===== src/rtl/sy_pkg.sv =====
// sy_pkg: D$ geometry defaults, flush FSM state encoding and line-address helper.
package sy_pkg;
  localparam int SETS   = 64;
  localparam int WAYS   = 4;
  localparam int LINE_W = 512;
  localparam int TAG_W  = 20;
  localparam int OFFS_W = 6;
  localparam int AWTH   = 64;
  typedef enum logic [3:0] {
    IDLE, WAIT_IDLE, RD_TAG, CHK, RD_DATA, WB, INV, NEXT, ACK, REL
  } flush_state_e;
  function automatic logic [63:0] line_addr(input logic [63:0] tag, input logic [63:0] set,
                                            input int set_w, input int offs_w);
    return (tag << (set_w + offs_w)) | (set << offs_w);
  endfunction
endpackage


===== src/rtl/sy_dcache_flush_unit_if.sv =====
// sy_dcache_flush_unit_if: flush handshake, D$ tag/data array and writeback port bundle.
// master = flush unit, slave = pipeline controller / D$ arrays / memory side.
interface sy_dcache_flush_unit_if #(
  parameter int SETS   = sy_pkg::SETS,
  parameter int WAYS   = sy_pkg::WAYS,
  parameter int LINE_W = sy_pkg::LINE_W,
  parameter int TAG_W  = sy_pkg::TAG_W,
  parameter int AWTH   = sy_pkg::AWTH
);
  localparam int SW = $clog2(SETS);
  localparam int WW = WAYS > 1 ? $clog2(WAYS) : 1;
  logic              flush_req_i;
  logic              flush_ack_o;
  logic              flush_busy_o;
  logic              cache_idle_i;
  logic              tag_rd_en_o;
  logic [SW-1:0]     tag_set_o;
  logic [WW-1:0]     tag_way_o;
  logic              tag_rd_valid_i;
  logic              tag_rd_dirty_i;
  logic [TAG_W-1:0]  tag_rd_tag_i;
  logic              tag_wr_en_o;
  logic              data_rd_en_o;
  logic [LINE_W-1:0] data_rd_i;
  logic              wb_req_o;
  logic [AWTH-1:0]   wb_addr_o;
  logic [LINE_W-1:0] wb_data_o;
  logic              wb_gnt_i;
  logic [31:0]       flush_wb_cnt_o;
  modport master (
    input  flush_req_i, cache_idle_i, tag_rd_valid_i, tag_rd_dirty_i, tag_rd_tag_i, data_rd_i, wb_gnt_i,
    output flush_ack_o, flush_busy_o, tag_rd_en_o, tag_set_o, tag_way_o, tag_wr_en_o, data_rd_en_o,
           wb_req_o, wb_addr_o, wb_data_o, flush_wb_cnt_o
  );
  modport slave (
    output flush_req_i, cache_idle_i, tag_rd_valid_i, tag_rd_dirty_i, tag_rd_tag_i, data_rd_i, wb_gnt_i,
    input  flush_ack_o, flush_busy_o, tag_rd_en_o, tag_set_o, tag_way_o, tag_wr_en_o, data_rd_en_o,
           wb_req_o, wb_addr_o, wb_data_o, flush_wb_cnt_o
  );
endinterface


===== src/rtl/sy_flush_walker.sv =====
// sy_flush_walker: set/way walk counter, way-major, flags the final (SETS-1, WAYS-1) line.
module sy_flush_walker #(
  parameter int SETS = 4,
  parameter int WAYS = 2
) (
  input  logic                                clk_i,
  input  logic                                rst_i,
  input  logic                                inc_i,
  output logic [$clog2(SETS)-1:0]             set_o,
  output logic [(WAYS > 1 ? $clog2(WAYS) : 1)-1:0] way_o,
  output logic                                last_o
);
  localparam int SW = $clog2(SETS);
  localparam int WW = WAYS > 1 ? $clog2(WAYS) : 1;
  logic way_wrap;
  assign way_wrap = way_o == WW'(WAYS - 1);
  assign last_o   = way_wrap && set_o == SW'(SETS - 1);
  // both fields wrap to zero on the last line, leaving the counters cleared for the next flush
  always_ff @(posedge clk_i or negedge rst_i) begin
    if (!rst_i) begin
      set_o <= '0;
      way_o <= '0;
    end else if (inc_i) begin
      way_o <= way_wrap ? '0 : way_o + 1'b1;
      set_o <= way_wrap ? set_o + 1'b1 : set_o;
    end
  end
endmodule


===== src/rtl/sy_dcache_flush_unit.sv =====
// sy_dcache_flush_unit: walks every D$ set/way, writes back dirty lines and invalidates all.
// Define SY_DCACHE_FLUSH_PERF_EN to get a saturating count of written-back lines on flush_wb_cnt_o.
module sy_dcache_flush_unit
  import sy_pkg::*;
#(
  parameter int SETS   = sy_pkg::SETS,
  parameter int WAYS   = sy_pkg::WAYS,
  parameter int LINE_W = sy_pkg::LINE_W,
  parameter int TAG_W  = sy_pkg::TAG_W,
  parameter int OFFS_W = sy_pkg::OFFS_W,
  parameter int AWTH   = sy_pkg::AWTH
) (
  input logic                    clk_i,
  input logic                    rst_i,
  sy_dcache_flush_unit_if.master bus
);
  localparam int SW = $clog2(SETS);
  localparam int WW = WAYS > 1 ? $clog2(WAYS) : 1;
  flush_state_e      state_q, state_d;
  logic [TAG_W-1:0]  tag_q;
  logic [LINE_W-1:0] line_q;
  logic [SW-1:0]     set_q;
  logic [WW-1:0]     way_q;
  logic              last, hit;
  sy_flush_walker #(.SETS(SETS), .WAYS(WAYS)) u_walker (
    .clk_i (clk_i),
    .rst_i (rst_i),
    .inc_i (state_q == NEXT),
    .set_o (set_q),
    .way_o (way_q),
    .last_o(last)
  );
  assign hit = bus.tag_rd_valid_i & bus.tag_rd_dirty_i;
  always_ff @(posedge clk_i or negedge rst_i) begin
    if (!rst_i) begin
      state_q <= IDLE;
      tag_q   <= '0;
      line_q  <= '0;
    end else begin
      state_q <= state_d;
      if (state_q == CHK && hit) tag_q <= bus.tag_rd_tag_i;
      if (state_q == RD_DATA) line_q <= bus.data_rd_i;
    end
  end
  // REL holds until the request drops so a lingering request never starts a second walk
  always_comb begin
    state_d = state_q;
    case (state_q)
      IDLE:      state_d = bus.flush_req_i ? WAIT_IDLE : IDLE;
      WAIT_IDLE: state_d = bus.cache_idle_i ? RD_TAG : WAIT_IDLE;
      RD_TAG:    state_d = CHK;
      CHK:       state_d = hit ? RD_DATA : INV;
      RD_DATA:   state_d = WB;
      WB:        state_d = bus.wb_gnt_i ? INV : WB;
      INV:       state_d = NEXT;
      NEXT:      state_d = last ? ACK : RD_TAG;
      ACK:       state_d = REL;
      REL:       state_d = bus.flush_req_i ? REL : IDLE;
      default:   state_d = IDLE;
    endcase
  end
  assign bus.flush_busy_o = state_q != IDLE && state_q != REL;
  assign bus.flush_ack_o  = state_q == ACK;
  assign bus.tag_rd_en_o  = state_q == RD_TAG;
  assign bus.tag_wr_en_o  = state_q == INV;
  assign bus.data_rd_en_o = state_q == CHK && hit;
  assign bus.wb_req_o     = state_q == WB;
  assign bus.tag_set_o    = set_q;
  assign bus.tag_way_o    = way_q;
  assign bus.wb_addr_o    = AWTH'(line_addr(64'(tag_q), 64'(set_q), SW, OFFS_W));
  assign bus.wb_data_o    = line_q;
`ifdef SY_DCACHE_FLUSH_PERF_EN
  logic [31:0] wb_cnt_q;
  always_ff @(posedge clk_i or negedge rst_i) begin
    if (!rst_i) wb_cnt_q <= '0;
    else if (state_q == WB && bus.wb_gnt_i && !(&wb_cnt_q)) wb_cnt_q <= wb_cnt_q + 1'b1;
  end
  assign bus.flush_wb_cnt_o = wb_cnt_q;
`else
  assign bus.flush_wb_cnt_o = '0;
`endif
endmodule


===== src/flat_wrapper.sv =====
// flat-port wrapper written by rule: the top's interface ports become plain ports
module sy_dcache_flush_unit_flat import sy_pkg::*;
#(
  parameter int SETS   = sy_pkg::SETS,
  parameter int WAYS   = sy_pkg::WAYS,
  parameter int LINE_W = sy_pkg::LINE_W,
  parameter int TAG_W  = sy_pkg::TAG_W,
  parameter int OFFS_W = sy_pkg::OFFS_W,
  parameter int AWTH   = sy_pkg::AWTH
)
  (clk_i, rst_i, bus_flush_req_i, bus_cache_idle_i, bus_tag_rd_valid_i, bus_tag_rd_dirty_i, bus_tag_rd_tag_i, bus_data_rd_i, bus_wb_gnt_i, bus_flush_ack_o, bus_flush_busy_o, bus_tag_rd_en_o, bus_tag_set_o, bus_tag_way_o, bus_tag_wr_en_o, bus_data_rd_en_o, bus_wb_req_o, bus_wb_addr_o, bus_wb_data_o, bus_flush_wb_cnt_o);
  sy_dcache_flush_unit_if #(.SETS(SETS), .WAYS(WAYS), .LINE_W(LINE_W), .TAG_W(TAG_W), .AWTH(AWTH)) bus_i ();
  input logic clk_i;
  input logic rst_i;
  input wire logic [$bits(bus_i.flush_req_i)-1:0] bus_flush_req_i;
  input wire logic [$bits(bus_i.cache_idle_i)-1:0] bus_cache_idle_i;
  input wire logic [$bits(bus_i.tag_rd_valid_i)-1:0] bus_tag_rd_valid_i;
  input wire logic [$bits(bus_i.tag_rd_dirty_i)-1:0] bus_tag_rd_dirty_i;
  input wire logic [$bits(bus_i.tag_rd_tag_i)-1:0] bus_tag_rd_tag_i;
  input wire logic [$bits(bus_i.data_rd_i)-1:0] bus_data_rd_i;
  input wire logic [$bits(bus_i.wb_gnt_i)-1:0] bus_wb_gnt_i;
  output wire logic [$bits(bus_i.flush_ack_o)-1:0] bus_flush_ack_o;
  output wire logic [$bits(bus_i.flush_busy_o)-1:0] bus_flush_busy_o;
  output wire logic [$bits(bus_i.tag_rd_en_o)-1:0] bus_tag_rd_en_o;
  output wire logic [$bits(bus_i.tag_set_o)-1:0] bus_tag_set_o;
  output wire logic [$bits(bus_i.tag_way_o)-1:0] bus_tag_way_o;
  output wire logic [$bits(bus_i.tag_wr_en_o)-1:0] bus_tag_wr_en_o;
  output wire logic [$bits(bus_i.data_rd_en_o)-1:0] bus_data_rd_en_o;
  output wire logic [$bits(bus_i.wb_req_o)-1:0] bus_wb_req_o;
  output wire logic [$bits(bus_i.wb_addr_o)-1:0] bus_wb_addr_o;
  output wire logic [$bits(bus_i.wb_data_o)-1:0] bus_wb_data_o;
  output wire logic [$bits(bus_i.flush_wb_cnt_o)-1:0] bus_flush_wb_cnt_o;
  assign bus_i.flush_req_i = bus_flush_req_i;
  assign bus_i.cache_idle_i = bus_cache_idle_i;
  assign bus_i.tag_rd_valid_i = bus_tag_rd_valid_i;
  assign bus_i.tag_rd_dirty_i = bus_tag_rd_dirty_i;
  assign bus_i.tag_rd_tag_i = bus_tag_rd_tag_i;
  assign bus_i.data_rd_i = bus_data_rd_i;
  assign bus_i.wb_gnt_i = bus_wb_gnt_i;
  assign bus_flush_ack_o = bus_i.flush_ack_o;
  assign bus_flush_busy_o = bus_i.flush_busy_o;
  assign bus_tag_rd_en_o = bus_i.tag_rd_en_o;
  assign bus_tag_set_o = bus_i.tag_set_o;
  assign bus_tag_way_o = bus_i.tag_way_o;
  assign bus_tag_wr_en_o = bus_i.tag_wr_en_o;
  assign bus_data_rd_en_o = bus_i.data_rd_en_o;
  assign bus_wb_req_o = bus_i.wb_req_o;
  assign bus_wb_addr_o = bus_i.wb_addr_o;
  assign bus_wb_data_o = bus_i.wb_data_o;
  assign bus_flush_wb_cnt_o = bus_i.flush_wb_cnt_o;
  sy_dcache_flush_unit #(.SETS(SETS), .WAYS(WAYS), .LINE_W(LINE_W), .TAG_W(TAG_W), .OFFS_W(OFFS_W), .AWTH(AWTH)) u_core (.clk_i(clk_i), .rst_i(rst_i), .bus(bus_i));
endmodule

===== config.mk =====
export PLATFORM = asap7
export DESIGN_NAME = sy_dcache_flush_unit_flat
export DESIGN_NICKNAME = d
export VERILOG_FILES = /design/src/rtl/sy_pkg.sv /design/src/rtl/sy_dcache_flush_unit_if.sv /design/src/rtl/sy_flush_walker.sv /design/src/rtl/sy_dcache_flush_unit.sv /design/src/flat_wrapper.sv
export SDC_FILE = /design/constraint.sdc
export NUM_CORES = 1
export LEC_CHECK = 0
export BUFFER_PORTS_ARGS = -buffer_cell BUFx2_ASAP7_75t_R
export CAP_MARGIN = 30
export CORE_MARGIN = 1.5
export CORE_UTILIZATION = 25
export CORNER = TC
export CTS_CLUSTER_DIAMETER = 8
export DETAILED_ROUTE_END_ITERATION = 16
export GPL_TIMING_DRIVEN = 0
export PLACE_DENSITY_LB_ADDON = 0.3
export SLEW_MARGIN = 15
export SYNTH_ARGS = -nofsm -noshare
export SYNTH_HDL_FRONTEND = slang
export SYNTH_SLANG_ARGS = --single-unit

===== constraint.sdc =====
# times in ps, capacitances in fF
create_clock -name clk_i -period 270 [get_ports clk_i]
set_input_delay 27 -clock clk_i [delete_from_list [all_inputs] [get_ports clk_i]]
set_output_delay 27 -clock clk_i [all_outputs]
set_load 5 [all_outputs]

===== asap7_excerpts/config.mk =====
# From asap7/config.mk (excerpt)
# A value set with ?= is a default, which the design's own settings replace.
export DONT_USE_CELLS          = *x1p*_ASAP7* *xp*_ASAP7*
export DONT_USE_CELLS          += SDF* ICG*
export MIN_ROUTING_LAYER       ?= M2
export MIN_CLK_ROUTING_LAYER   ?= M4
export MAX_ROUTING_LAYER       ?= M7

===== asap7_excerpts/tech.lef =====
# From asap7/lef/asap7_tech_1x_201209.lef (excerpt)
LAYER M2
  TYPE ROUTING ;
  DIRECTION HORIZONTAL ;
  WIDTH 0.018 ;
  PITCH 0.045 0.036 ;
END M2
LAYER M3
  TYPE ROUTING ;
  DIRECTION VERTICAL ;
  PITCH 0.036 ;
  WIDTH 0.018 ;
END M3
LAYER M4
  TYPE ROUTING ;
  DIRECTION HORIZONTAL ;
  PITCH 0.048 ;
  WIDTH 0.024 ;
END M4
LAYER M5
  TYPE ROUTING ;
  DIRECTION VERTICAL ;
  PITCH 0.048 ;
  WIDTH 0.024 ;
END M5
LAYER M6
  TYPE ROUTING ;
  DIRECTION HORIZONTAL ;
  PITCH 0.064 ;
  WIDTH 0.032 ;
END M6
LAYER M7
  TYPE ROUTING ;
  DIRECTION VERTICAL ;
  PITCH 0.064 ;
  WIDTH 0.032 ;
  TYPE ROUTING ;
  DIRECTION VERTICAL ;
END M7
# From asap7/lef/asap7sc7p5t_28_R_1x_220121a.lef (excerpt)
SITE asap7sc7p5t
  CLASS CORE ;
  SIZE 0.054 BY 0.270 ;
END asap7sc7p5t

===== asap7_excerpts/setRC.tcl =====
# From asap7/setRC.tcl (excerpt)
# kohm/um and fF/um, for estimates until the routed wires are extracted.
set_layer_rc -layer M2 -resistance 4.62311E-02 -capacitance 1.84542E-01
set_layer_rc -layer M3 -resistance 3.63251E-02 -capacitance 1.53955E-01
set_layer_rc -layer M4 -resistance 2.03083E-02 -capacitance 1.89434E-01
set_layer_rc -layer M5 -resistance 1.93005E-02 -capacitance 1.71593E-01
set_layer_rc -layer M6 -resistance 1.18619E-02 -capacitance 1.76146E-01
set_layer_rc -layer M7 -resistance 1.25311E-02 -capacitance 1.47030E-01
set_wire_rc -signal -resistance 3.23151E-02 -capacitance 1.73323E-01
set_wire_rc -clock -resistance 5.13971E-02 -capacitance 1.44549E-01

===== asap7_excerpts/cells.lib =====
/* Parts of the Liberty data used for synthesis and timing (excerpt, values as in the source).
   Cells: for some kinds of gate, the type with the most instances after synthesis of run 1. Some
   cells of the worst setup path after synthesis of run 1 are included. Delay tables are given for
   some arcs of that path, cut to the rows and columns near its slews and loads. Of an arc's
   conditions, only those that set its delay on the path are kept. Further tables are examples, with
   their first few index points only. Units and nominal conditions, the same in each file, are given
   once. Everything else is left out. */
/* asap7/lib/NLDM/asap7sc7p5t_INVBUF_RVT_TT_nldm_220122.lib.gz */
library (asap7sc7p5t_INVBUF_RVT_TT_nldm_211120) {
  delay_model : table_lookup;
  capacitive_load_unit (1,ff);
  leakage_power_unit : "1pW";
  time_unit : "1ps";
  voltage_unit : "1V";
  nom_temperature : 25;
  nom_voltage : 0.7;
  operating_conditions (PVT_0P7V_25C) {
    process : 1;
    temperature : 25;
    voltage : 0.7;
  }
  lu_table_template (delay_template_7x7_x1) {
    variable_1 : input_net_transition;
    variable_2 : total_output_net_capacitance;
  }
  cell (BUFx6f_ASAP7_75t_R) {
    area : 0.1458;
    pin (Y) {
      direction : output;
      function : "A";
      max_capacitance : 184.32;
      timing () {
        related_pin : "A";
        timing_sense : positive_unate;
        timing_type : combinational;
        cell_fall (delay_template_7x7_x1) {
          index_1 ("10, 20, 40, 80");
          index_2 ("2.88, 5.76, 11.52");
          values ( \
            "17.6858, 19.9362, 23.7036", \
            "21.2604, 23.4789, 27.2467", \
            "27.2737, 29.6023, 33.501", \
            "35.5785, 38.1133, 42.1747" \
          );
        }
      }
    }
    pin (A) {
      direction : input;
      capacitance : 1.20287;
    }
  }
  cell (INVx1_ASAP7_75t_R) {
    area : 0.04374;
    leakage_power () {
      value : 51.1588;
    }
    pin (Y) {
      direction : output;
      function : "!A";
      max_capacitance : 46.08;
    }
    pin (A) {
      direction : input;
      capacitance : 0.619928;
    }
  }
}
/* asap7/lib/NLDM/asap7sc7p5t_SEQ_RVT_TT_nldm_220123.lib */
library (asap7sc7p5t_SEQ_RVT_TT_nldm_220123) {
  lu_table_template (delay_template_7x7) {
    variable_1 : input_net_transition;
    variable_2 : total_output_net_capacitance;
  }
  power_lut_template (passive_power_template_7x1) {
    variable_1 : input_transition_time;
  }
  cell (DFFASRHQNx1_ASAP7_75t_R) {
    area : 0.37908;
    leakage_power () {
      value : 288.555;
    }
    pin (QN) {
      direction : output;
      function : "IQN";
      max_capacitance : 46.08;
      timing () {
        related_pin : "CLK";
        timing_sense : non_unate;
        timing_type : rising_edge;
        cell_fall (delay_template_7x7) {
          index_1 ("5, 10");
          index_2 ("1.44, 2.88, 5.76");
          values ( \
            "58.133, 67.2161, 80.6453", \
            "59.8579, 68.9454, 82.3745" \
          );
        }
      }
    }
    pin (CLK) {
      direction : input;
      capacitance : 0.462899;
      internal_power () {
        when : "(!D * !RESETN * !SETN * !QN)";
        rise_power (passive_power_template_7x1) {
          index_1 ("5, 10, 20");
          values ( \
            "0.267014, 0.264108, 0.259228" \
          );
        }
      }
    }
    pin (D) {
      direction : input;
      capacitance : 0.561679;
    }
    pin (RESETN) {
      direction : input;
      capacitance : 0.73979;
    }
    pin (SETN) {
      direction : input;
      capacitance : 1.07945;
    }
    ff (IQN,IQNN) {
      clear : "!SETN";
      clocked_on : "CLK";
      next_state : "!D";
      preset : "!RESETN";
    }
  }
}
/* asap7/lib/NLDM/asap7sc7p5t_SIMPLE_RVT_TT_nldm_211120.lib.gz */
library (asap7sc7p5t_SIMPLE_RVT_TT_nldm_211120) {
  lu_table_template (delay_template_7x7_x1) {
    variable_1 : input_net_transition;
    variable_2 : total_output_net_capacitance;
  }
  power_lut_template (power_template_7x7_x1) {
    variable_1 : input_transition_time;
    variable_2 : total_output_net_capacitance;
  }
  cell (AND2x2_ASAP7_75t_R) {
    area : 0.08748;
    leakage_power () {
      value : 149.786;
    }
    pin (Y) {
      direction : output;
      function : "(A * B)";
      max_capacitance : 92.16;
      internal_power () {
        related_pin : "B";
        rise_power (power_template_7x7_x1) {
          index_1 ("5, 10, 20");
          index_2 ("1.44, 2.88");
          values ( \
            "0.175097, 0.183024", \
            "0.171715, 0.179555", \
            "0.165623, 0.170173" \
          );
        }
      }
    }
    pin (A) {
      direction : input;
      capacitance : 0.483326;
    }
    pin (B) {
      direction : input;
      capacitance : 0.526322;
    }
  }
  cell (OR2x2_ASAP7_75t_R) {
    area : 0.08748;
    pin (Y) {
      direction : output;
      function : "(A) + (B)";
      max_capacitance : 92.16;
      timing () {
        related_pin : "A";
        timing_sense : positive_unate;
        timing_type : combinational;
        cell_fall (delay_template_7x7_x1) {
          index_1 ("10, 20");
          index_2 ("1.44, 2.88");
          values ( \
            "24.6665, 28.09", \
            "27.2694, 30.695" \
          );
        }
      }
    }
    pin (A) {
      direction : input;
      capacitance : 0.506717;
    }
    pin (B) {
      direction : input;
      capacitance : 0.520764;
    }
  }
  cell (OR4x1_ASAP7_75t_R) {
    area : 0.10206;
    pin (Y) {
      direction : output;
      function : "(A) + (B) + (C) + (D)";
      max_capacitance : 46.08;
      timing () {
        related_pin : "D";
        timing_sense : positive_unate;
        timing_type : combinational;
        cell_fall (delay_template_7x7_x1) {
          index_1 ("5, 10, 20");
          index_2 ("1.44, 2.88");
          values ( \
            "40.7448, 47.3437", \
            "41.7428, 48.3407", \
            "43.6281, 50.2253" \
          );
        }
      }
    }
    pin (A) {
      direction : input;
      capacitance : 0.596175;
    }
    pin (B) {
      direction : input;
      capacitance : 0.551855;
    }
    pin (C) {
      direction : input;
      capacitance : 0.547777;
    }
    pin (D) {
      direction : input;
      capacitance : 0.567232;
    }
  }
  cell (XNOR2x1_ASAP7_75t_R) {
    area : 0.17496;
    pin (Y) {
      direction : output;
      function : "(A * B) + (!A * !B)";
      max_capacitance : 46.08;
      timing () {
        related_pin : "B";
        timing_sense : negative_unate;
        timing_type : combinational;
        when : "!A";
        cell_rise (delay_template_7x7_x1) {
          index_1 ("10, 20, 40");
          index_2 ("0.72, 1.44, 2.88");
          values ( \
            "11.5028, 14.4283, 20.1253", \
            "13.9732, 17.0987, 22.7931", \
            "17.5456, 21.2578, 27.8276" \
          );
        }
      }
    }
    pin (A) {
      direction : input;
      capacitance : 1.51956;
    }
    pin (B) {
      direction : input;
      capacitance : 1.51635;
    }
  }
}

* Use of the excerpt's cells after synthesis of run 1
** Instances and area
- INVx1 :: count 545, total area 23.838 sq um
- DFFASRHQNx1 :: count 544, total area 206.220 sq um
- AND2x2 :: count 534, total area 46.714 sq um
- BUFx6f :: count 17, total area 2.479 sq um
- OR4x1 :: count 5, total area 0.510 sq um
- OR2x2 :: count 4, total area 0.350 sq um
- XNOR2x1 :: count 1, total area 0.175 sq um
- types not in the excerpt (21) :: count 755, total area 69.809 sq um
- all cells :: count 2405, total area 350.095 sq um

* Worst setup path after synthesis of run 1, arc by arc
No wires, ideal clock.
** Launch
- Path type :: flip-flop to flip-flop
- Clock arrival at the launching flip-flop :: 0.0 ps
** Arcs
- DFFASRHQNx1 :: arc CLK->QN, transitions rise->fall, input slew 0.0 ps, fanout 2, load 1.82 fF, cell delay 58.8 ps
- BUFx6f :: arc A->Y, transitions fall->fall, input slew 30.5 ps, fanout 10, load 6.08 fF, cell delay 26.9 ps
- OR2x2 :: arc A->Y, transitions fall->fall, input slew 12.2 ps, fanout 1, load 0.55 fF, cell delay 23.1 ps
- OR4x1 :: arc C->Y, transitions fall->fall, input slew 8.7 ps, fanout 1, load 1.20 fF, cell delay 39.5 ps
- BUFx6f :: arc A->Y, transitions fall->fall, input slew 17.7 ps, fanout 7, load 5.07 fF, cell delay 22.1 ps
- OR4x1 :: arc D->Y, transitions fall->fall, input slew 10.6 ps, fanout 1, load 1.52 fF, cell delay 42.2 ps
- XNOR2x1 :: arc B->Y, transitions fall->rise, input slew 20.0 ps, fanout 1, load 0.56 fF, cell delay 13.3 ps
** At the end point
- Data arrival time :: 225.9 ps
- Data required time :: 242.2 ps
- Slack :: 16.3 ps

==> qor.yml, run 1 <==
start_util_pct: 25.1
ir_drop_v: 0.0114
max_stage_delay_ps: 70
fin_ws_ps: -65.6
wl_per_cell_um: 2.55
syn_inst: 2405
syn_to_final_growth_pct: 94.7
hp-start: "bus_data_rd_i[436]"
internal-power_uw: 10600
ys_types: 28
cts_buffer_depth: 3
cp.required_ps: 243
final_nets: 6506
timing.final.crit_share_pct: 124
power_switching_uw: 7050
dr.pass1.iters: 4
die_w_um: 40.4
cp.arrival_ps: 309
io-pin-count: 1161
wl_m2_um: 5010
num_rows: 138
hold_viol: 0
drc: 0
numCtsBuffers: 52
cp_slowest_cell: "DFFASRHQNx1"
clk_latency_ps: 103
grt_pass1_vias: 31300
synth_warnings: 1
p_seq_share_pct: 24.3
h-tree-depth: 2
wl_m3_um: 7700
dieArea_mm2: 0.00163
globalplace.congestion: 0.628
violations: "setup timing"
viasPerCell: 5.97
rsz0062_at_grt: "yes"
dp_slack_ps: -53.2
status: "finished, violations left"
grtUsageTotal_pct: 10.3
grt_max_degree: 85
fin_crit_ps: 336
hp-class: "in -> reg"
clk_pin_slew_ps: 15
setup-violations-final: 592
p_leak_uw: 0.630
critical_path_class: "reg -> out"
core_area_mm2: 0.00139
tightest_slew_ps: 255
pwr-share-clk_pct: 14.9
netlist_area_um2: 350
syn_avg_cell_area_um2: 0.146
port-buffer-count: 1090
dp_hpwl_um: 10900
end_kind: "output pin"
num_vias: 37900
combPwrFrac_pct: 60.8
dr.first_iter.drc_count: 579
r2r_setup_slack_ps: -54
start_kind: "flop"
cp-startpoint: "u_core.state_q[0]$_DFF_PN0_"
max_cap_viol_count: 0
powerDensity_mw_per_mm2: 25900
skew_ps: 10.9
grt_first_pass_wirelength_um: 20300
drtAntennaViolNets: 0
fmax_mhz: 2980
root_buffer: "BUFx8"
crit_fanout: 4
p_total_uw: 17600
ys_seq_elements: 544
cts_tree: "done"
m4_length_um: 2430
fin_util_pct: 48.9
r2r-start: "u_core.state_q[1]$_DFF_PN0_"
critPathTopFamily: "buffers and inverters"
fp.dieH_um: 40.4
yosysSeqAreaShare_pct: 58.9
gr-total-overflow: 0
critPathBufInv: 4
drv_slew: 0
path_cells: "BUFx3, OR5x1, INVx2, BUFx6f, BUFx6f"
drive_gt1_share_pct: 66.4
cp_common_cell: "BUFx6f"
cts.sinks: 544
swShare_pct: 40.0
relSlewSlack_pct: 20.3
diodes: 0
routed_wl_um: 16200
==> path summary, 6_finish.rpt <==
| path | endpoint | cells past startpoint |
|---|---|---|
| worst max-delay path | bus_data_rd_en_o | 5 |
| worst min-delay path | u_core.bus.wb_data_o[436]$_DFFE_PN0P_ | 6 |
| worst max register to register | u_core.bus.wb_data_o[41]$_DFFE_PN0P_ | 11 |
| worst min register to register | u_core.bus.wb_data_o[334]$_DFFE_PN0P_ | 2 |
| max in group asynchronous | u_core.bus.wb_data_o[3]$_DFFE_PN0P_ | 8 |
| min in group asynchronous | u_core.bus.wb_data_o[306]$_DFFE_PN0P_ | 6 |
==> layout make-up <==
cell class | count | area, µm²
Buffer | 192 | 27.2
Clock buffer | 69 | 18.6
Clock inverter | 26 | 4.99
Fill cell | 6010 | 711
Inverter | 546 | 24.0
Multi-Input combinational cell | 1114 | 131
Sequential cell | 544 | 206
Tap cell | 346 | 10.1
Tie cell | 614 | 26.9
Timing Repair Buffer | 2903 | 232
==> cell usage after synthesis, drive strengths merged <==
cell	number	area, µm²
NAND2	2	0.175
TIEHI	1	0.0437
AND4	2	0.204
OAI21	2	0.233
BUF	199	18.1
OR4	5	0.510
AO32	2	0.233
INV	546	23.9
AND2	534	46.7
OR5	1	0.117
OA21	5	0.510
AO21	535	50.3
DFFASRHQN	544	206
OR2	5	0.467
OR3	5	0.437
OA211	1	0.117
NOR2	3	0.262
XNOR2	7	1.14
TIELO	1	0.0437
AND3	5	0.437
==> cell usage in the layout (no fill, tap or decap), types with 5 or more instances in the layout <==
master	synthesis	routed
TIELOx1	1	70
AND3x1	5	5
AND2x4	0	505
BUFx12f	4	138
BUFx10	0	6
BUFx24	0	7
BUFx4f	13	16
TIEHIx1	1	544
OA21x2	5	5
BUFx2	98	2848
AO21x2	238	238
OR4x1	5	5
DFFASRHQNx1	544	544
AND2x2	534	29
INVx2	0	8
OR3x1	5	5
BUFx16f	0	52
BUFx3	67	53
AO21x1	297	297
BUFx8	0	11
INVx1	545	537
XNOR2x2	6	6
BUFx6f	17	32
==> metrics by stage <==
| stage | cells | area [µm²] | hold slack [ps] | setup TNS (ps) |
|---|---|---|---|---|
| 3_5_place_dp | 4460 | 470 | 33.0 | -13184 |
| 3_3_place_gp | 4453 | 466 | 51.6 | -444365 |
| 2_1_floorplan | 3017 | 377 | 5.84 | 0 |
| 6_report | 6354 | 682 | 8.89 | -17744 |
| 4_1_cts | 5581 | 618 | -46.1 | -12647 |
| 5_1_grt | 6354 | 682 | -0.591 | -23224 |
==> layer usage <==
layer / vias to the layer above / GRT usage (%) / share of wire [%]
M7: - / 0 / 0
M6: 0 / 0 / 0
M5: 2 / 4.25 / 6.7
M4: 797 / 6.31 / 15
M3: 3462 / 19.9 / 47
M2: 20100 / 20.6 / 31
M1: 13600 / - / -
==> cells by family after synthesis <==
kind of cell,after synthesis,share of synthesized area (%)
XOR/XNOR,7,0.325
buffers and inverters,745,12.0
AND/OR/NAND/NOR,562,14.1
flip-flops,544,58.9
AO/OA/AOI/OAI,545,14.7
other,2,0.0250
==> power groups by stage <==
| stage | Clock (µW) | Sequential (µW) | Combinational, µW |
|---|---|---|---|
| after global routing | 2740 | 4320 | 11000 |
| after global placement | 0 | 4350 | 8030 |
| final | 2630 | 4280 | 10700 |
| after CTS | 2660 | 4270 | 10200 |
| after detailed placement | 0 | 4310 | 8060 |
| after floorplan | 0 | 4270 | 5780 |
==> state kept, by name (all words and copies together) (netlist names) <==
name,flops
u_core.tag_q,20
u_core.u_walker.way_o,2
u_core.state_q,4
u_core.u_walker.set_o,6
u_core.bus.wb_data_o,512
==> timing repair <==
item	in CTS	in global routing
hold endpoints to repair	707	535
setup buffers	39	26
pin swaps	62	187
resized for setup	857	128
hold buffers	931	753
endpoints found under the setup margin	533	610
gates cloned	58	9
==> worst register-to-register path: stages (launching register included) <==
cell and delay (ps):
DFFASRHQNx1 64, BUFx6f 23, BUFx6f 18, AND4x1 33, BUFx6f 25, BUFx6f 22
BUFx12f 17, BUFx12f 22, BUFx12f 20, BUFx12f 22, AND2x4 18, AO21x1 17
(Power assumes the default switching activity.)
==> inputs of run 2 (changes only) <==
--- a/config.mk
+++ b/config.mk
@@ -5,7 +5,7 @@
 export SDC_FILE = /design/constraint.sdc
 export NUM_CORES = 1
 export LEC_CHECK = 0
-export BUFFER_PORTS_ARGS = -buffer_cell BUFx2_ASAP7_75t_R
+export BUFFER_PORTS_ARGS = -buffer_cell BUFx4_ASAP7_75t_R
 export CAP_MARGIN = 30
 export CORE_MARGIN = 1.5
 export CORE_UTILIZATION = 25
==> constraint.sdc (replaced) <==
# times in ps, capacitances in fF
create_clock -name clk_i -period 270 [get_ports clk_i]
set_input_delay 27 -clock clk_i [delete_from_list [all_inputs] [get_ports clk_i]]
set_output_delay 27 -clock clk_i [all_outputs]
set_load 1 [all_outputs]
==> qor.yml, run 2 (synthesis results as in run 1) <==
syn_to_final_growth_pct: 94.7  # about the same
viasPerCell: 5.91  # was 5.97
wl_m3_um: 7220  # was 7700 µm
hp-class: "in -> reg"  # unchanged
cp.required_ps: 243  # about the same
dp_slack_ps: -53.4  # was -53.2 ps
relSlewSlack_pct: 10.7  # was 20.3%
grtUsageTotal_pct: 9.98  # was 10.3%
largest_reg_flops: 512  # unchanged
cts_buffer_depth: 3  # unchanged
drive_gt1_share_pct: 65.8  # was 66.4%
fp.dieH_um: 40.4  # unchanged
final_nets: 6416  # was 6506
reg2regPathDepth: 10  # was 11
final_cell_mix: "BUFx2, BUFx4, DFFASRHQNx1, TIEHIx1, INVx1"  # was BUFx2, DFFASRHQNx1, TIEHIx1, INVx1, AND2x4
r2r-start: "u_core.state_q[2]$_DFF_PN0_"  # was u_core.state_q[1]$_DFF_PN0_
clk_pin_slew_ps: 14  # was 15 ps
timing.final.crit_share_pct: 125  # was 124%
p_total_uw: 16000  # was 17600 µW
crit_fanout: 4  # unchanged
end_kind: "output pin"  # unchanged
dieArea_mm2: 0.00163  # unchanged
port-buffer-count: 1090  # unchanged
dp_hpwl_um: 11000  # was 10900 µm
status: "finished, violations left"  # unchanged
gr-total-overflow: 0  # unchanged
die_w_um: 40.4  # unchanged
skew_ps: 14.1  # was 10.9 ps
timing.hold.worst_path_depth: 5  # was 6
m4_length_um: 2350  # was 2430 µm
grt_first_pass_wirelength_um: 19600  # was 20300 µm
violations: "setup timing"  # unchanged
tightest_slew_ps: 286  # was 255 ps
fin_crit_ps: 339  # was 336 ps
grt_max_degree: 101  # was 85
clk_latency_ps: 105  # was 103 ps
hold_viol: 0  # unchanged
start_util_pct: 25.1  # unchanged
wl_m2_um: 5070  # was 5010 µm
p_leak_uw: 0.638  # was 0.630 µW
critical_path_class: "reg -> out"  # unchanged
routed_wl_um: 15800  # was 16200 µm
max_cap_viol_count: 0  # unchanged
dr.pass1.iters: 4  # unchanged
globalplace.congestion: 0.620  # was 0.628
h-tree-depth: 2  # unchanged
fin_ws_ps: -68.6  # was -65.6 ps
num_vias: 37000  # was 37900
io-pin-count: 1161  # unchanged
r2r_end: "u_core.bus.wb_data_o[36]$_DFFE_PN0P_"  # was u_core.bus.wb_data_o[41]$_DFFE_PN0P_
cts.sinks: 544  # unchanged
diodes: 0  # unchanged
drc: 0  # unchanged
rsz0062_at_grt: "yes"  # unchanged
dp_cells: 4459  # was 4460
grt_pass1_vias: 30200  # was 31300
numCtsBuffers: 47  # was 52
core_area_mm2: 0.00139  # unchanged
drtAntennaViolNets: 0  # unchanged
whs_endpoint: "u_core.bus.wb_data_o[315]$_DFFE_PN0P_"  # was u_core.bus.wb_data_o[436]$_DFFE_PN0P_
cp.arrival_ps: 312  # was 309 ps
dr.first_iter.drc_count: 502  # was 579
fin_cells: 6260  # was 6354
setup-violations-final: 613  # was 592
powerDensity_mw_per_mm2: 23500  # was 25900 mW/mm²
hp-start: "bus_data_rd_i[315]"  # was bus_data_rd_i[436]
root_buffer: "BUFx8"  # unchanged
fmax_mhz: 2950  # was 2980 MHz
layout_commonest_cell: "BUFx2"  # unchanged
ir_drop_v: 0.0105  # was 0.0114 V
fin_util_pct: 49.0  # was 48.9%
drv_slew: 0  # unchanged
nFillCells: 6205  # was 6010
cts_tree: "done"  # unchanged
r2r_setup_slack_ps: -60  # was -54 ps
wl_per_cell_um: 2.52  # was 2.55 µm
num_rows: 138  # unchanged
start_kind: "flop"  # unchanged
[run 2: cell count changes in the layout (fill, tap and decap cells not counted), moves of 6 or more]
cell     change
BUFx4f       -6
INVx1        +6
BUFx3       -18
BUFx12f     +20
BUFx2     -1189
AND2x4     -471
BUFx4     +1090
INVx2        -6
AND2x2     +471
BUFx6f      +14
[run 2: worst max-delay path by stage]
| stage | from | to | slack (ps) | cells after the start |
|---|---|---|---|---|
| after floorplan | u_core.state_q[2]$_DFF_PN0_ | u_core.bus.wb_data_o[212]$_DFFE_PN0P_ | 18 | 7 |
| final | u_core.state_q[0]$_DFF_PN0_ | bus_data_rd_en_o | -69 | 5 |
| after global routing | u_core.state_q[0]$_DFF_PN0_ | bus_data_rd_en_o | -81 | 5 |
| after global placement | rst_i | u_core.bus.wb_data_o[76]$_DFFE_PN0P_ | -420 | 1 |
| after detailed placement | u_core.state_q[2]$_DFF_PN0_ | u_core.bus.wb_data_o[118]$_DFFE_PN0P_ | -53 | 7 |
| after CTS | u_core.state_q[0]$_DFF_PN0_ | bus_data_rd_en_o | -75 | 5 |
[run 2: routing by layer]
layer | global-route usage [%] | part of all wire, %
M4 | 6.23 | 15
M5 | 4.61 | 7.2
M7 | 0 | 0
M6 | 0 | 0
M3 | 18.7 | 46
M2 | 20.0 | 32
[run 2: layout make-up]
cell class	count	area, µm²	share of cell area (%)
repair buffers	2818	260	38.2
flip-flops and latches	544	206	30.3
multi-input cells	1114	104	15.2
plain buffers	192	28.7	4.21
tie cells	614	26.9	3.94
inverters	546	23.9	3.51
clock buffers	55	16.0	2.35
well taps	346	10.1	1.48
clock inverters	31	5.63	0.826
[run 2: repair_timing]
| action | CTS | global route |
|---|---|---|
| hold buffers | 916 | 660 |
| pin swaps | 16 | 19 |
| setup buffers | 18 | 50 |
| gates resized for setup | 106 | 445 |
| gates cloned | 9 | 73 |
| setup endpoints to repair | 530 | 639 |
| hold endpoints to repair | 806 | 613 |
[run 2: through the flow]
step                      hold slack (ps)  instance area (µm²)  setup TNS, ps
after detailed placement             31.9                  501         -11675
final                                4.50                  682         -21340
after floorplan                      5.84                  377              0
after CTS                           -36.5                  596         -16646
after global routing                -1.08                  682         -26683
after global placement               59.2                  498        -177247
[run 2: power breakdown]
part           internal, µW  switching (µW)
clock                  1340            1110
combinational          5650            3620
sequential             3930             340
total                 10900            5080
[run 2: worst max-delay path, cell delays in order, from the launching register on]
cell         delay (ps)
DFFASRHQNx1          71
BUFx3                29
OR5x1                51
INVx2                18
BUFx6f               21
BUFx6f               16
==> inputs of run 3 (changes only) <==
--- a/config.mk
+++ b/config.mk
@@ -14,6 +14,7 @@
 export DETAILED_ROUTE_END_ITERATION = 16
 export GPL_TIMING_DRIVEN = 0
 export PLACE_DENSITY_LB_ADDON = 0.3
+export RECOVER_POWER = 50
 export SLEW_MARGIN = 15
 export SYNTH_ARGS = -nofsm -noshare
 export SYNTH_HDL_FRONTEND = slang
==> qor.yml, run 3 (synthesis results as in run 1) <==
powerDensity_mw_per_mm2: 23500  # about the same
grt_max_degree: 101  # unchanged
start_util_pct: 25.1  # unchanged
port-buffer-count: 1090  # unchanged
skew_ps: 14.0  # was 14.1 ps
hold_viol: 0  # unchanged
core_area_mm2: 0.00139  # unchanged
cts_tree: "done"  # unchanged
io-pin-count: 1161  # unchanged
r2r_setup_slack_ps: -59  # was -60 ps
dr.pass1.iters: 4  # unchanged
start_kind: "flop"  # unchanged
max_cap_viol_count: 0  # unchanged
num_rows: 138  # unchanged
dr.first_iter.drc_count: 471  # was 502
fin_crit_ps: 338  # was 339 ps
cp.arrival_ps: 311  # was 312 ps
cp_common_cell: "BUFx6f"  # unchanged
dieArea_mm2: 0.00163  # unchanged
ir_drop_v: 0.0105  # about the same
end_kind: "output pin"  # unchanged
globalplace.congestion: 0.620  # unchanged
hp-class: "in -> async"  # was in -> reg
drive_gt1_share_pct: 65.8  # unchanged
syn_to_final_growth_pct: 94.2  # was 94.7%
grtUsageTotal_pct: 9.98  # unchanged
final_nets: 6416  # unchanged
r2r-start: "u_core.state_q[2]$_DFF_PN0_"  # unchanged
drtAntennaViolNets: 0  # unchanged
path_cells: "BUFx3, OR5x1, INVx2, BUFx6f, BUFx6f"  # unchanged
clk_latency_ps: 104  # was 105 ps
fmax_mhz: 2960  # was 2950 MHz
swShare_pct: 31.7  # about the same
cp_slowest_cell: "DFFASRHQNx1"  # unchanged
crit_fanout: 4  # unchanged
gr-total-overflow: 0  # unchanged
die_w_um: 40.4  # unchanged
setup-violations-final: 672  # was 613
final_cell_mix: "BUFx2, BUFx4, DFFASRHQNx1, TIEHIx1, INVx1"  # unchanged
m4_length_um: 2330  # was 2350 µm
layout_commonest_cell: "BUFx2"  # unchanged
violations: "slew limit, setup timing"  # was setup timing
viasPerCell: 5.90  # was 5.91
power_switching_uw: 5070  # was 5080 µW
pwr-share-clk_pct: 15.3  # about the same
drc: 0  # unchanged
internal-power_uw: 10900  # about the same
reg2regPathDepth: 10  # unchanged
p_total_uw: 16000  # about the same
drv_slew: 143  # was 0
final_area_um2: 680  # was 682 µm²
dp_hpwl_um: 11000  # unchanged
diodes: 0  # unchanged
routed_wl_um: 15800  # about the same
cts.sinks: 544  # unchanged
rsz0062_at_grt: "yes"  # unchanged
wl_m2_um: 5090  # was 5070 µm
wl_per_cell_um: 2.52  # about the same
cp.required_ps: 243  # about the same
status: "finished, violations left"  # unchanged
max_stage_delay_ps: 71  # about the same
numCtsBuffers: 47  # unchanged
p_leak_uw: 0.635  # was 0.638 µW
timing.final.crit_share_pct: 125  # about the same
grt_first_pass_wirelength_um: 19600  # unchanged
r2r_end: "u_core.bus.wb_data_o[36]$_DFFE_PN0P_"  # unchanged
clk_pin_slew_ps: 15  # was 14 ps
place_area_um2: 501  # unchanged
tightest_slew_ps: 468  # was 286 ps
critical_path_class: "reg -> out"  # unchanged
largest_reg_flops: 512  # unchanged
cts_buffer_depth: 3  # unchanged
p_seq_share_pct: 26.7  # about the same
fp.dieH_um: 40.4  # unchanged
num_vias: 37000  # about the same
h-tree-depth: 2  # unchanged
fin_ws_ps: -68.1  # was -68.6 ps
grt_pass1_vias: 30200  # unchanged
relSlewSlack_pct: -46.3  # was 10.7%
root_buffer: "BUFx8"  # unchanged
wl_m3_um: 7220  # about the same
combPwrFrac_pct: 57.9  # was 58.0%
==> run 3: cell types whose count changed in the layout (fill, tap and decap cells not counted) <==
cell / previous run / this run
BUFx24: 7 / 4
BUFx6f: 46 / 45
BUFx4: 1091 / 1092
BUFx3: 35 / 34
BUFx2: 1659 / 1666
BUFx16f: 47 / 44
==> run 3: repair_timing <==
item | CTS | global route
hold buffers | 916 | 660
setup buffers | 18 | 50
resized for setup | 106 | 445
endpoints found under the setup margin | 530 | 639
gates cloned | 9 | 73
endpoints found under the hold margin | 806 | 613
pin swaps | 16 | 19
==> run 3: worst max-delay path: cells and delay by family, from the launching register on <==
family | cells | cell delay, ps
and+or+nand+nor | 1 | 51
DFF | 1 | 71
buffers and inverters | 4 | 83
==> run 3: worst max path at each step <==
stage | start | to | slack [ps] | cells past startpoint
after global routing | u_core.state_q[0]$_DFF_PN0_ | bus_data_rd_en_o | -81 | 5
after detailed placement | u_core.state_q[2]$_DFF_PN0_ | u_core.bus.wb_data_o[118]$_DFFE_PN0P_ | -53 | 7
after CTS | u_core.state_q[0]$_DFF_PN0_ | bus_data_rd_en_o | -75 | 5
after floorplan | u_core.state_q[2]$_DFF_PN0_ | u_core.bus.wb_data_o[212]$_DFFE_PN0P_ | 18 | 7
final | u_core.state_q[0]$_DFF_PN0_ | bus_data_rd_en_o | -68 | 5
after global placement | rst_i | u_core.bus.wb_data_o[76]$_DFFE_PN0P_ | -420 | 1
==> run 3: power by group through the flow <==
stage / clock network (µW) / logic [µW] / registers (µW)
CTS: 2480 / 7570 / 4260
floorplan: 0 / 4020 / 4270
detailed placement: 0 / 7020 / 4310
finish: 2450 / 9260 / 4270
global placement: 0 / 7000 / 4320
global route: 2550 / 9630 / 4320
==> run 3: final cells by class <==
type | count | area, µm²
inverter | 546 | 23.9
multi-input combinational | 1114 | 104
fill | 6219 | 713
buffer | 192 | 28.6
tie | 614 | 26.9
sequential | 544 | 206
timing repair buffer | 2818 | 259
clock buffer | 55 | 16.0
clock inverter | 31 | 5.63
tap | 346 | 10.1
==> run 3: per-layer routing <==
metal	vias up	GRT usage [%]
M7	-	0
M6	0	0
M5	2	4.61
M4	789	6.23
M3	3146	18.7
M2	19600	20.0
M1	13400	-
==> run 3: stage by stage <==
| step | hold slack (ps) | setup TNS [ps] | cells | util (%) | setup WS (ps) |
|---|---|---|---|---|---|
| after global routing | -6.45 | -28402 | 6260 | 48.8 | -81.5 |
| after floorplan | 5.84 | 0 | 3017 | - | 17.7 |
| final | 3.08 | -23026 | 6260 | 48.8 | -68.1 |
| after global placement | 59.2 | -177247 | 4453 | 35.8 | -420 |
| after detailed placement | 31.9 | -11675 | 4459 | 36.0 | -53.4 |
| after CTS | -36.5 | -16646 | 5488 | 42.8 | -74.7 |
